===== src/rtl/maj_vote_n.sv =====
// maj_vote_n: pipelined N-input vote unit with mode select, threshold and persistence-filtered majority
// Ports:
//   clk, rst_n        clock, asynchronous active-low reset
//   in_valid          sample votes/mode/thresh this cycle
//   votes[N-1:0]      vote vector, bit i = voter i asserts
//   mode[1:0]         00 threshold, 01 strict majority, 10 unanimous, 11 any
//   thresh[CW-1:0]    threshold for mode 00
//   out_valid         one-cycle pulse per accepted sample
//   count[CW-1:0]     popcount of the sample
//   raw               unfiltered decision
//   tie               2*count == N (always 0 for odd N)
//   maj               filtered decision, toggles after HOLD consecutive disagreeing samples
//   changed           one-cycle pulse when maj toggles
module maj_vote_n #(
    parameter int N = 4,
    parameter int HOLD = 3,
    localparam int CW = $clog2(N + 1)
) (
    input  logic          clk,
    input  logic          rst_n,
    input  logic          in_valid,
    input  logic [N-1:0]  votes,
    input  logic [1:0]    mode,
    input  logic [CW-1:0] thresh,
    output logic          out_valid,
    output logic [CW-1:0] count,
    output logic          raw,
    output logic          tie,
    output logic          maj,
    output logic          changed
);
    localparam int SW = $clog2(HOLD + 1);
    logic          v1;
    logic [N-1:0]  vt1;
    logic [1:0]    md1;
    logic [CW-1:0] th1;
    logic [CW-1:0] cnt;
    logic          rw;
    logic          tw;
    logic [SW-1:0] streak;
    logic [SW:0]   inc;
    logic          flip;
    always_ff @(posedge clk or negedge rst_n) begin
        if (!rst_n) begin
            v1  <= 1'b0;
            vt1 <= '0;
            md1 <= '0;
            th1 <= '0;
        end else begin
            v1 <= in_valid;
            if (in_valid) begin
                vt1 <= votes;
                md1 <= mode;
                th1 <= thresh;
            end
        end
    end
    // doubled count is compared at CW+1 bits so 2*count never wraps
    always_comb begin
        cnt = '0;
        for (int i = 0; i < N; i++) cnt = cnt + CW'(vt1[i]);
        rw = md1 == 2'b00 ? cnt >= th1 :
             md1 == 2'b01 ? {cnt, 1'b0} > (CW+1)'(N) :
             md1 == 2'b10 ? cnt == CW'(N) : cnt != '0;
        tw = (N % 2 == 0) && ({cnt, 1'b0} == (CW+1)'(N));
    end
    // the filter acts on the stage-1 sample so maj lines up with count/raw in the same cycle
    assign inc  = {1'b0, streak} + (SW+1)'(1);
    assign flip = v1 && (rw != maj) && (inc == (SW+1)'(HOLD));
    always_ff @(posedge clk or negedge rst_n) begin
        if (!rst_n) begin
            out_valid <= 1'b0;
            count     <= '0;
            raw       <= 1'b0;
            tie       <= 1'b0;
            maj       <= 1'b0;
            changed   <= 1'b0;
            streak    <= '0;
        end else begin
            out_valid <= v1;
            changed   <= flip;
            if (v1) begin
                count  <= cnt;
                raw    <= rw;
                tie    <= tw;
                maj    <= flip ? ~maj : maj;
                streak <= (rw == maj || flip) ? '0 : inc[SW-1:0];
            end
        end
    end
endmodule


===== config.mk =====
export PLATFORM = ihp-sg13g2
export DESIGN_NAME = maj_vote_n
export DESIGN_NICKNAME = d
export VERILOG_FILES = /design/src/rtl/maj_vote_n.sv
export SDC_FILE = /design/constraint.sdc
export NUM_CORES = 1
export LEC_CHECK = 0
export CAP_MARGIN = 20
export CORE_MARGIN = 20
export CORE_UTILIZATION = 30
export CTS_CLUSTER_DIAMETER = 80
export DETAILED_ROUTE_END_ITERATION = 10
export DONT_BUFFER_PORTS = 1
export GPL_TIMING_DRIVEN = 0
export PLACE_DENSITY = 0.53
export SLEW_MARGIN = 10
export SYNTH_ARGS = -nofsm -noshare
export SYNTH_HDL_FRONTEND = slang
export SYNTH_SLANG_ARGS = --single-unit
export TNS_END_PERCENT = 30

===== constraint.sdc =====
create_clock -name clk -period 2.8 [get_ports clk]
set_input_delay 0.84 -clock clk [delete_from_list [all_inputs] [get_ports clk]]
set_output_delay 0.84 -clock clk [all_outputs]
set_load 0.01 [all_outputs]

### Word-level counts from Yosys, hierarchy flattened

Index checks and enable logic that the tools add are counted.

| cells by class | value |
|---|---|
| $add $sub $neg | 4 |
| magnitude comparators | 2 |
| equal/unequal tests | 7 |
| mux-type cells | 4 |
| bitwise operators | 1 |
| reduce and logical (&&, ||, !) cells | 6 |

Operators by type and width:

| kind | number |
|---|---|
| equality test 3 x 2 -> 1 bit (second input constant) | 2 |
| greater-than comparator 4 x 3 -> 1 bit (second input constant) | 1 |
| adder 2 x 1 -> 3 bit | 1 |
| adder 2 x 1 -> 3 bit (second input constant) | 1 |
| adder 3 x 1 -> 3 bit | 1 |
| equality test 3 bit (second input constant) | 1 |
| greater-or-equal comparator 3 bit | 1 |
| 2-to-1 mux 1 bit | 3 |
| nonzero test 3 bit | 1 |
| adder 1 x 1 -> 2 bit | 1 |
| equality test 2 x 1 -> 1 bit (second input constant) | 1 |
| equality test 2 bit (second input constant) | 1 |
| logical AND 1 bit | 2 |
| zero test 2 bit | 1 |
| 2-to-1 mux 2 bit | 1 |
| AND reduction 2 bit | 1 |
| equality test 1 bit | 1 |
| logical OR 1 bit | 1 |
| inequality test 1 bit | 1 |
| NOT 1 bit | 1 |

| word-level totals | value |
|---|---|
| bits in registers | 20 |
| input bits | 12 |
| output and inout bits | 8 |
| logic and storage cells | 35 |

### Logic depth before layout (Yosys ltp)

Gate-level depths: netlist (run 1).

| depth | value |
|---|---|
| word-level depth | 12 |
| mapped depth | 8 |

### Worst setup path before layout (run 1)

No wires, ideal clock.

| timing | value |
|---|---|
| path type | input port to flip-flop |
| start point | input port in_valid |
| end point | register vt1[3] |
| library setup time | 123 ps |
| arrival | 1,234 ps |
| required time | 2,677 ps |
| slack | 1,443 ps |
| cell stages on the path | 2 |
| path buffers | 1 |
| cell sequence | buf_1 > mux2_2 |

RTL lines:

| item | line | text |
|---|---|---|
| start, declared | 21 | `input logic in_valid,` |
| end signal, assigned | 52 | `vt1 <= votes;` |
| end, declared | 34 | `logic [N-1:0] vt1;` |

No word-level cell between the ends.

### Final worst setup path (run 1)

| timing | value |
|---|---|
| start point | register vt1[3] |
| end point | register streak[0] |

| between the ends | value |
|---|---|
| word-level cells in the longest chain between the ends | 10 |

Ends and longest elaborated chain:

| item | line | text |
|---|---|---|
| adder 3 x 1 -> 3 bit * | 61 | `for (int i = 0; i < N; i++) cnt = cnt + CW'(vt1[i]);` |
| parallel branches: the longest is 3 deep, another holds greater-than comparator 4 x 3 -> 1 bit | n/a |  |
| 2-to-1 mux 1 bit * | 62 | `rw = md1 == 2'b00 ? cnt >= th1 :` |
| inequality test 1 bit | 69 | `assign flip = v1 && (rw != maj) && (inc == (SW+1)'(HOLD));` |
| logical AND 1 bit (2 in series) | 69 |  |
| logical OR 1 bit * | 87 | `streak <= (rw == maj \|\| flip) ? '0 : inc[SW-1:0];` |
| 2-to-1 mux 2 bit * | 87 |  |
| end signal, assigned | 87 |  |
| end, declared | 40 | `logic [SW-1:0] streak;` |

Every way passes the cells marked *.
A chain may end at the register's enable or synchronous reset.

==> results of run 1 <==
## critical path, stage by stage, from the launching register on
cell and delay, ns:
dfrbpq_1 0.22, buf_16 0.09, buf_1 0.15, nor2_2 0.10, nor2_1 0.12, or4_1 0.11, nand4_1 0.11, a221oi_1 0.28
xor2_1 0.21, o21ai_1 0.09
## stage by stage
| stage | utilization, % | total power, W | hold slack, ns | cell area (um^2) |
|---|---|---|---|---|
| 3_5_place_dp | 32.0 | 0.000579 | 0.286 | 1890 |
| 6_report | 33.2 | 0.000699 | 0.294 | 1960 |
| 4_1_cts | 33.2 | 0.000705 | 0.298 | 1960 |
| 5_1_grt | 33.2 | 0.000729 | 0.321 | 1960 |
| 2_1_floorplan | - | 0.000554 | 0.253 | 1850 |
| 3_3_place_gp | 31.3 | 0.000573 | 0.283 | 1850 |
## power by group
part           total [W]  internal (W)  switching [W]
sequential      0.000471      0.000442      0.0000285
clock           0.000126     0.0000656      0.0000603
combinational   0.000102     0.0000547      0.0000473
total           0.000699      0.000563       0.000136
## cells by family after synthesis
logic type | after synthesis | share of synthesized area (%)
buffers and inverters | 8 | 8.22
muxes | 8 | 7.93
and+or+nand+nor | 38 | 18.0
AOI/OAI and AO/OA | 19 | 9.88
DFF | 20 | 52.8
xor gates and xnor gates | 4 | 3.13
## metal layers
| metal | vias to the layer above | share of wire [%] | routed length, um |
|---|---|---|---|
| Metal1 | 375 | - | - |
| Metal2 | 306 | 56 | 1560 |
| Metal3 | 10 | 43 | 1220 |
| Metal4 | 0 | 1.1 | 31 |
| Metal5 | - | 0 | 0 |
## placed cells by master, fill, tap and decap left out, types with 3 or more instances in the layout
cell      synthesis  final
dfrbpq_1         20     20
nand2_1          11     11
o21ai_1           8      8
nor2_1            7      7
a21oi_1           7      7
mux2_1            7      7
buf_4             1      6
buf_1             1      6
xnor2_1           3      3
and2_1            3      3
a22oi_1           3      3
inv_1             3      3
nand2b_1          3      3
## area by class of cell
| type | instances | area (um^2) | share of cell area [%] |
|---|---|---|---|
| plain buffers | 5 | 136 | 6.93 |
| clock buffers | 5 | 72.6 | 3.70 |
| inverters | 3 | 16.3 | 0.832 |
| multi-input cells | 69 | 722 | 36.8 |
| flip-flops and latches | 20 | 980 | 49.9 |
| repair buffers | 5 | 36.3 | 1.85 |
## worst max-delay path by stage
stage	to	slack, ns
finish	streak[0]	1.20
global placement	vt1[3]	1.37
floorplan	vt1[3]	1.44
detailed placement	streak[1]	1.20
global route	streak[0]	1.05
CTS	streak[1]	1.18
## state kept, by name (all words and copies together) (netlist names)
name,flops
changed,1
vt1,4
raw,1
count,3
tie,1
th1,3
streak,2
md1,2
maj,1
out_valid,1
v1,1
==> results.sh, run 1 <==
export IMPL_rr_endpoint="streak[0]"
export IMPL_area_growth_pct=5.87
export IMPL_cts_root_buf="buf_4"
export IMPL_crit_path_end_kind="flip-flop"
export IMPL_numCtsBuffers=5
export IMPL_drive_gt1_share_pct=10.3
export IMPL_post_cts_resized=0
export IMPL_dieArea_mm2=0.0141
export IMPL_finClkSkew_ns=0.00523
export IMPL_seq_area_frac_synth_pct=52.8
export IMPL_grt_antenna_before_repair=0
export IMPL_die_x_um=119
export IMPL_gp_congestion=0.483
export IMPL_period_share_pct=57.1
export IMPL_grt_usage_pct=3.10
export IMPL_grt_max_degree=21
export IMPL_cts_setup_buffers=0
export IMPL_std_cell_rows=20
export IMPL_gr_max_usage_layer="Metal2"
export IMPL_setup_worst_path_class="reg -> reg"
export IMPL_routed_via_count=691
export IMPL_io_buffers=0
export IMPL_min_period_ns=1.60
export IMPL_cellLeakagePower_nw=256
export IMPL_drv_slew=0
export IMPL_crit_path_start="vt1[3]"
export IMPL_synth_top_area_cell="dfrbpq_1"
export IMPL_wl_per_cell_um=26.3
export IMPL_synth_most_common_cell="dfrbpq_1"
export IMPL_drc_errors=0
export IMPL_path_max_fanout=8
export IMPL_ys_warnings_count=1
export IMPL_antenna_diode_count=0
export IMPL_grt_use_metal3_pct=4.67
export IMPL_ant_nets=0
export IMPL_synth_cell_types=27
export IMPL_synth_seq_cells=20
export IMPL_syn_area_mm2=0.00185
export IMPL_die_y_um=119
export IMPL_finalSetupTns_ns=0
export IMPL_grt_pass1_wl_um=4560
export IMPL_cts_clk_slew_worst_paths_ns=0.04
export IMPL_routed_wl_um=2810
export IMPL_h_tree_depth=2
export IMPL_nNetsFinal=121
export IMPL_hp_start="v1"
export IMPL_ioPinCount=20
export IMPL_fin_ws_ns=1.20
export IMPL_dp_slack_ns=1.20
export IMPL_hold_depth=0
export IMPL_post_layout_nonfiller_instances=107
export IMPL_first_pass_iters=4
export IMPL_ctsHoldBuffers=0
export IMPL_synth_common_cells="20 x dfrbpq_1, 11 x nand2_1, 8 x o21ai_1"
export IMPL_fill_cells=389
export IMPL_final_setup_viol_count=0
export IMPL_hp_class="reg -> reg"
export IMPL_r2r_start="vt1[3]"
export IMPL_rrSetupSlack_ns=1.20
export IMPL_clock_path_buffers=2
export IMPL_crit_arrival_ns=1.66
export IMPL_grt_pass1_vias=740
export IMPL_initial_core_util_pct=31.3
export IMPL_ir_worst_vdd_mv=1.64
export IMPL_maxCapViolCount=0
export IMPL_fp_coreArea_mm2=0.00591
export IMPL_start_kind="flip-flop"
export IMPL_drt_iter0_drc=50
export IMPL_synthTopCellsByArea="dfrbpq_1 53%, mux2_1 6.8%, buf_16 4.9%"
export IMPL_clk_latency_ns=0.19
export IMPL_rsz0062_at_grt="no"
export IMPL_cts_tree="built"
export IMPL_syn_inst=97
export IMPL_cts_sinks=20
export IMPL_power_density_mw_per_mm2=356
export IMPL_use_metal2_pct=8.18
export IMPL_yosysTopAreaCellShare_pct=52.8
export IMPL_hold_end="out_valid"
export IMPL_slew_headroom_pct=88.7
export IMPL_finalHoldViolCount=0
export IMPL_r2r_cells=9
export IMPL_grt_use_metal4_pct=0
export IMPL_dp_cells=102
export IMPL_drv_fanout=0
export IMPL_dp_hpwl_um=2210
export IMPL_status="completed"
export IMPL_synth_fp_nets=109
export IMPL_grt_overflow=0
export IMPL_vias_per_cell=6.46
export IMPL_ys_flop_type="dfrbpq_1"
export IMPL_worst_pin_slew_ns=0.282
export IMPL_fmax_ghz=0.626
export IMPL_taps=0
export IMPL_cp_required_ns=2.86
export IMPL_syn_avg_cell_area_um2=19.1
Power figures use the tool's default switching activity.
==> run 2, diff against run 1 <==
PLACE_DENSITY = 0.54   (was 0.53)
clock period = 1.3 ns   (was 2.8 ns; I/O delays follow)
==> run 2 against run 1 <==
The run now ends with negative setup slack unresolved. Clock-buffer cell count is the same. Fmax grew 19%. Sequential cell count is the same. Via count shrank 2.0%. Sequential share of layout area shrank 0.59 points. Clock power grew 110%. Total power grew 120%. Clock skew shrank 0.0022 ns. Hold slack lost 0.061 ns. Die area is the same. Design area grew 1.9%. Routed wire length grew 0.21%.
==> results.sh, run 2 (same netlist as run 1, synthesis figures left out) <==
export IMPL_fin_ws_ns=-0.0408
export IMPL_mostFrequentLayoutCells="16 x dfrbpq_1, 11 x nand2_1, 9 x buf_1"
export IMPL_hp_class="in -> reg"
export IMPL_wl_per_cell_um=25.6
export IMPL_largest_register="vt1"
export IMPL_use_metal2_pct=7.98
export IMPL_grt_usage_pct=3.02
export IMPL_power_density_mw_per_mm2=760
export IMPL_reg_top3="vt1: 4 flops, count: 3 flops, th1: 3 flops"
export IMPL_final_setup_viol_count=2
export IMPL_grt_antenna_before_repair=0
export IMPL_dp_cells=102
export IMPL_status="finished, violations left"
export IMPL_dp_hpwl_um=2130
export IMPL_grt_overflow=0
export IMPL_cellLeakagePower_nw=254
export IMPL_dp_slack_ns=-0.304
export IMPL_cts_sinks=20
export IMPL_std_cell_rows=20
export IMPL_grt_max_degree=21
export IMPL_taps=0
export IMPL_routed_via_count=677
export IMPL_grt_pass1_wl_um=4570
export IMPL_dieArea_mm2=0.0141
export IMPL_antenna_diode_count=0
export IMPL_crit_arrival_ns=1.40
export IMPL_grt_use_metal4_pct=0
export IMPL_final_common_cell="dfrbpq_1"
export IMPL_nNetsFinal=124
export IMPL_drt_iter0_drc=20
export IMPL_worst_pin_slew_ns=0.229
export IMPL_routed_wl_um=2820
export IMPL_cp_required_ns=1.36
export IMPL_drive_gt1_share_pct=16.4
export IMPL_grt_pass1_vias=735
export IMPL_ant_nets=0
export IMPL_gp_congestion=0.484
export IMPL_holdWs_ns=0.234
export IMPL_period_share_pct=103
export IMPL_min_period_ns=1.34
export IMPL_slew_headroom_pct=90.9
export IMPL_first_pass_iters=4
export IMPL_total_power_w=0.00152
export IMPL_ctsHoldBuffers=0
export IMPL_start_kind="flip-flop"
export IMPL_area_growth_pct=7.93
export IMPL_clk_latency_ns=0.18
export IMPL_cts_clk_slew_worst_paths_ns=0.04
export IMPL_grt_use_metal3_pct=4.54
export IMPL_ioPinCount=20
export IMPL_clock_path_buffers=2
export IMPL_finClkSkew_ns=0.00305
export IMPL_crit_path_end_kind="flip-flop"
export IMPL_maxCapViolCount=0
export IMPL_finalSetupTns_ns=-0.0564
export IMPL_drv_fanout=0
export IMPL_drv_slew=0
export IMPL_cts_root_buf="buf_4"
export IMPL_io_buffers=0
export IMPL_rsz0062_at_grt="yes"
export IMPL_numCtsBuffers=5
export IMPL_fp_coreArea_mm2=0.00591
export IMPL_gr_max_usage_layer="Metal2"
export IMPL_die_y_um=119
export IMPL_largest_reg_flops=4
export IMPL_fmax_ghz=0.746
export IMPL_cts_tree="built"
export IMPL_post_layout_nonfiller_instances=110
export IMPL_path_max_fanout=8
export IMPL_drc_errors=0
export IMPL_violations="negative setup slack"
export IMPL_die_x_um=119
export IMPL_vias_per_cell=6.15
export IMPL_ir_worst_vdd_mv=3.69
export IMPL_h_tree_depth=2
export IMPL_finalHoldViolCount=0
export IMPL_initial_core_util_pct=31.3
export IMPL_setup_worst_path_class="reg -> reg"
export IMPL_fill_cells=386
-- run 2: cell types whose count changed in the layout (fill, tap and decap cells not counted), sizes merged --
cell	previous run	this run
buf	15	18
-- run 2: area by class of cell --
cell class              instances  area [um^2]  area share [%]
inverters                       3         16.3           0.816
multi-input cells              69          744            37.2
plain buffers                   1         7.26           0.363
flip-flops and latches         20          987            49.3
repair buffers                 12          174            8.70
clock buffers                   5         72.6            3.63
-- run 2: per-stage QoR --
step	util [%]	instance area [um^2]
after detailed placement	32.0	1890
after CTS	33.5	1980
after global routing	33.8	2000
after global placement	31.3	1850
after floorplan	-	1850
final	33.8	2000
-- run 2: critical path, stage by stage (launching register included) --
cell and delay, ns:
dfrbpq_2 0.20, buf_8 0.09, xnor2_1 0.13, or2_1 0.15
nand3_1 0.05, nand2_1 0.06, a221oi_1 0.23, xor2_1 0.21
o21ai_1 0.10
-- run 2: final timing paths --
path,slack [ns],end,from,cells past startpoint
min in group asynchronous,0.30,streak[0],rst_n,0
max in group asynchronous,0.97,th1[2],rst_n,0
min,0.23,v1,in_valid,0
min reg2reg,0.30,out_valid,v1,0
max,-0.04,streak[0],vt1[3],8
max reg2reg,-0.04,streak[0],vt1[3],8
-- run 2: repair_timing --
item | 4_1_cts | 5_1_grt
setup buffers | 6 | 1
gates cloned | 0 | 0
pin swaps | 10 | 8
endpoints found under the setup margin | 5 | 5
gates resized for setup | 17 | 3
-- run 2: power by group --
part	switching, W	total, W	internal [W]
Sequential	0.0000650	0.00102	0.000957
Combinational	0.000107	0.000232	0.000125
Clock	0.000125	0.000267	0.000141
Total	0.000298	0.00152	0.00122
-- run 2: layer usage --
layer,wire length (um),vias up
Metal5,0,-
Metal4,43,0
Metal3,1230,6
Metal2,1550,292
Metal1,-,379
==> run 3, diff against run 2 <==
BUFFER_PORTS_ARGS = -buffer_cell sg13g2_buf_4   (was default)
CELL_PAD_IN_SITES_DETAIL_PLACEMENT = 0   (was default)
CELL_PAD_IN_SITES_GLOBAL_PLACEMENT = 2   (was default)
CTS_BUF_LIST = sg13g2_buf_8 sg13g2_buf_16   (was default)
DONT_BUFFER_PORTS = default   (was 1)
PLACE_DENSITY = 0.77   (was 0.54)
==> run 3 against run 2 <==
Via count rose by 9.7%. Fmax is 3.0% higher. Sequential power hardly changed. Die area is the same. Critical endpoint is now streak[1]. Routed wire length rose by 7.0%. Final cell count increased by 18%. Global-route usage is 0.25 points higher. Core utilization increased by 5.2 points. The run still ends with negative setup slack unresolved. Clock-buffer cell count did not move. Design area is 15% higher. Clock power up 63%. Clock skew down 0.00067 ns.
==> results.sh, run 3 (same netlist as run 1, synthesis figures left out) <==
export IMPL_largest_reg_flops=4
export IMPL_first_pass_iters=2
export IMPL_multi_input_area_um2=744
export IMPL_finalSetupTns_ns=-0.00224
export IMPL_taps=0
export IMPL_final_setup_viol_count=1
export IMPL_worst_pin_slew_ns=0.237
export IMPL_seq_area_um2=985
export IMPL_crit_arrival_ns=1.32
export IMPL_power_density_mw_per_mm2=763
export IMPL_routed_wl_um=3020
export IMPL_drt_metal2_wl_um=1750
export IMPL_hold_depth=2
export IMPL_mostFrequentLayoutCells="19 x buf_4, 17 x dfrbpq_1, 11 x nand2_1"
export IMPL_setup_worst_path_class="reg -> reg"
export IMPL_maxCapViolCount=0
export IMPL_status="finished, violations left"
export IMPL_fin_ws_ns=-0.00224
export IMPL_period_share_pct=100
export IMPL_largest_register="vt1"
export IMPL_grt_max_degree=9
export IMPL_finalInstanceArea_mm2=0.00231
export IMPL_cts_sinks=20
export IMPL_start_kind="flip-flop"
export IMPL_clk_latency_ns=0.14
export IMPL_dp_slack_ns=-0.315
export IMPL_rsz0062_at_grt="yes"
export IMPL_drive_gt1_share_pct=27.7
export IMPL_r2r_start="vt1[2]"
export IMPL_drv_slew=0
export IMPL_cts_root_buf="buf_8"
export IMPL_grt_antenna_before_repair=0
export IMPL_clock_path_buffers=2
export IMPL_path_max_fanout=8
export IMPL_gp_congestion=0.477
export IMPL_route_metal3_wl_um=1270
export IMPL_die_x_um=119
export IMPL_cts_clk_slew_worst_paths_ns=0.03
export IMPL_placed_cell_area_mm2=0.00219
export IMPL_crit_path_end_kind="flip-flop"
export IMPL_r2r_cells=8
export IMPL_grt_pass1_vias=810
export IMPL_antenna_diode_count=0
export IMPL_route_metal4_wl_um=0
export IMPL_cts_tree="built"
export IMPL_wl_per_cell_um=23.2
export IMPL_grt_overflow=0
export IMPL_hold_end="count[1]"
export IMPL_area_growth_pct=24.4
export IMPL_nNetsFinal=144
export IMPL_grt_pass1_wl_um=4870
export IMPL_finalHoldViolCount=0
export IMPL_numCtsBuffers=5
export IMPL_total_power_w=0.00176
export IMPL_fp_coreArea_mm2=0.00591
export IMPL_drc_errors=0
export IMPL_slew_headroom_pct=90.5
export IMPL_std_cell_rows=20
export IMPL_violations="negative setup slack"
export IMPL_cp_required_ns=1.32
export IMPL_drv_fanout=0
export IMPL_die_y_um=119
export IMPL_vias_per_cell=5.72
export IMPL_h_tree_depth=2
export IMPL_hp_class="reg -> reg"
export IMPL_ir_worst_vdd_mv=6.39
export IMPL_ctsHoldBuffers=0
export IMPL_fill_cells=371
export IMPL_initial_core_util_pct=31.3
export IMPL_fmax_ghz=0.768
export IMPL_reg_top3="vt1: 4 flops, count: 3 flops, th1: 3 flops"
export IMPL_cellLeakagePower_nw=242
export IMPL_hp_start="count[1]"
export IMPL_grt_usage_pct=3.27
export IMPL_finClkSkew_ns=0.00239
export IMPL_ioPinCount=20
export IMPL_dieArea_mm2=0.0141
export IMPL_rrSetupSlack_ns=-0.002
export IMPL_routed_via_count=743
export IMPL_drt_iter0_drc=26
export IMPL_final_common_cell="buf_4"
export IMPL_io_buffers=19
export IMPL_min_period_ns=1.30
export IMPL_dp_hpwl_um=2300
export IMPL_ant_nets=0
export IMPL_rr_endpoint="streak[1]"
==> run 3: report_power, final <==
group	switching (W)	internal [W]
Sequential	0.0000490	0.000957
Clock	0.000153	0.000283
Combinational	0.000138	0.000178
==> run 3: worst max-delay path by stage <==
stage | from | endpoint | slack, ns
after floorplan | vt1[3] | streak[0] | 0.06
after global placement | vt1[2] | streak[1] | -0.1
after detailed placement | vt1[3] | streak[0] | -0.32
after CTS | vt1[3] | streak[1] | -0.04
after global routing | vt1[3] | streak[1] | -0.13
final | vt1[2] | streak[1] | -0.002
==> run 3: final cells by class <==
class	instances	share of cell area, %
Buffer	1	0.315
Clock buffer	5	5.11
Inverter	3	0.708
Multi-Input combinational cell	69	32.3
Sequential cell	20	42.7
Timing Repair Buffer	32	18.9
==> run 3: through the flow <==
stage / hold slack, ns / std cells / util (%)
final: 0.298 / 130 / 39.0
after global routing: 0.320 / 130 / 39.0
after CTS: 0.300 / 129 / 39.0
after detailed placement: 0.291 / 124 / 37.0
after global placement: 0.285 / 116 / 36.0
after floorplan: 0.253 / 97 / -
==> run 3: what timing repair did <==
item	4_1_cts	5_1_grt
resized for setup	18	0
pin swaps	9	9
endpoints found under the setup margin	5	5
setup buffers	3	2
==> run 3: critical path, stage by stage (launching register included) <==
cell      delay (ns)
dfrbpq_2        0.19
buf_8           0.08
xnor2_1         0.13
or2_1           0.14
nand3_1         0.05
nand2_1         0.06
a221oi_1        0.22
xor2_1          0.20
o21ai_1         0.09
==> run 3: metal layers <==
metal,global-route usage (%),part of all wire (%),vias up
Metal1,-,-,421
Metal2,8.80,58,322
Metal3,4.79,42,0
Metal4,0,0,0
Metal5,0,0,-
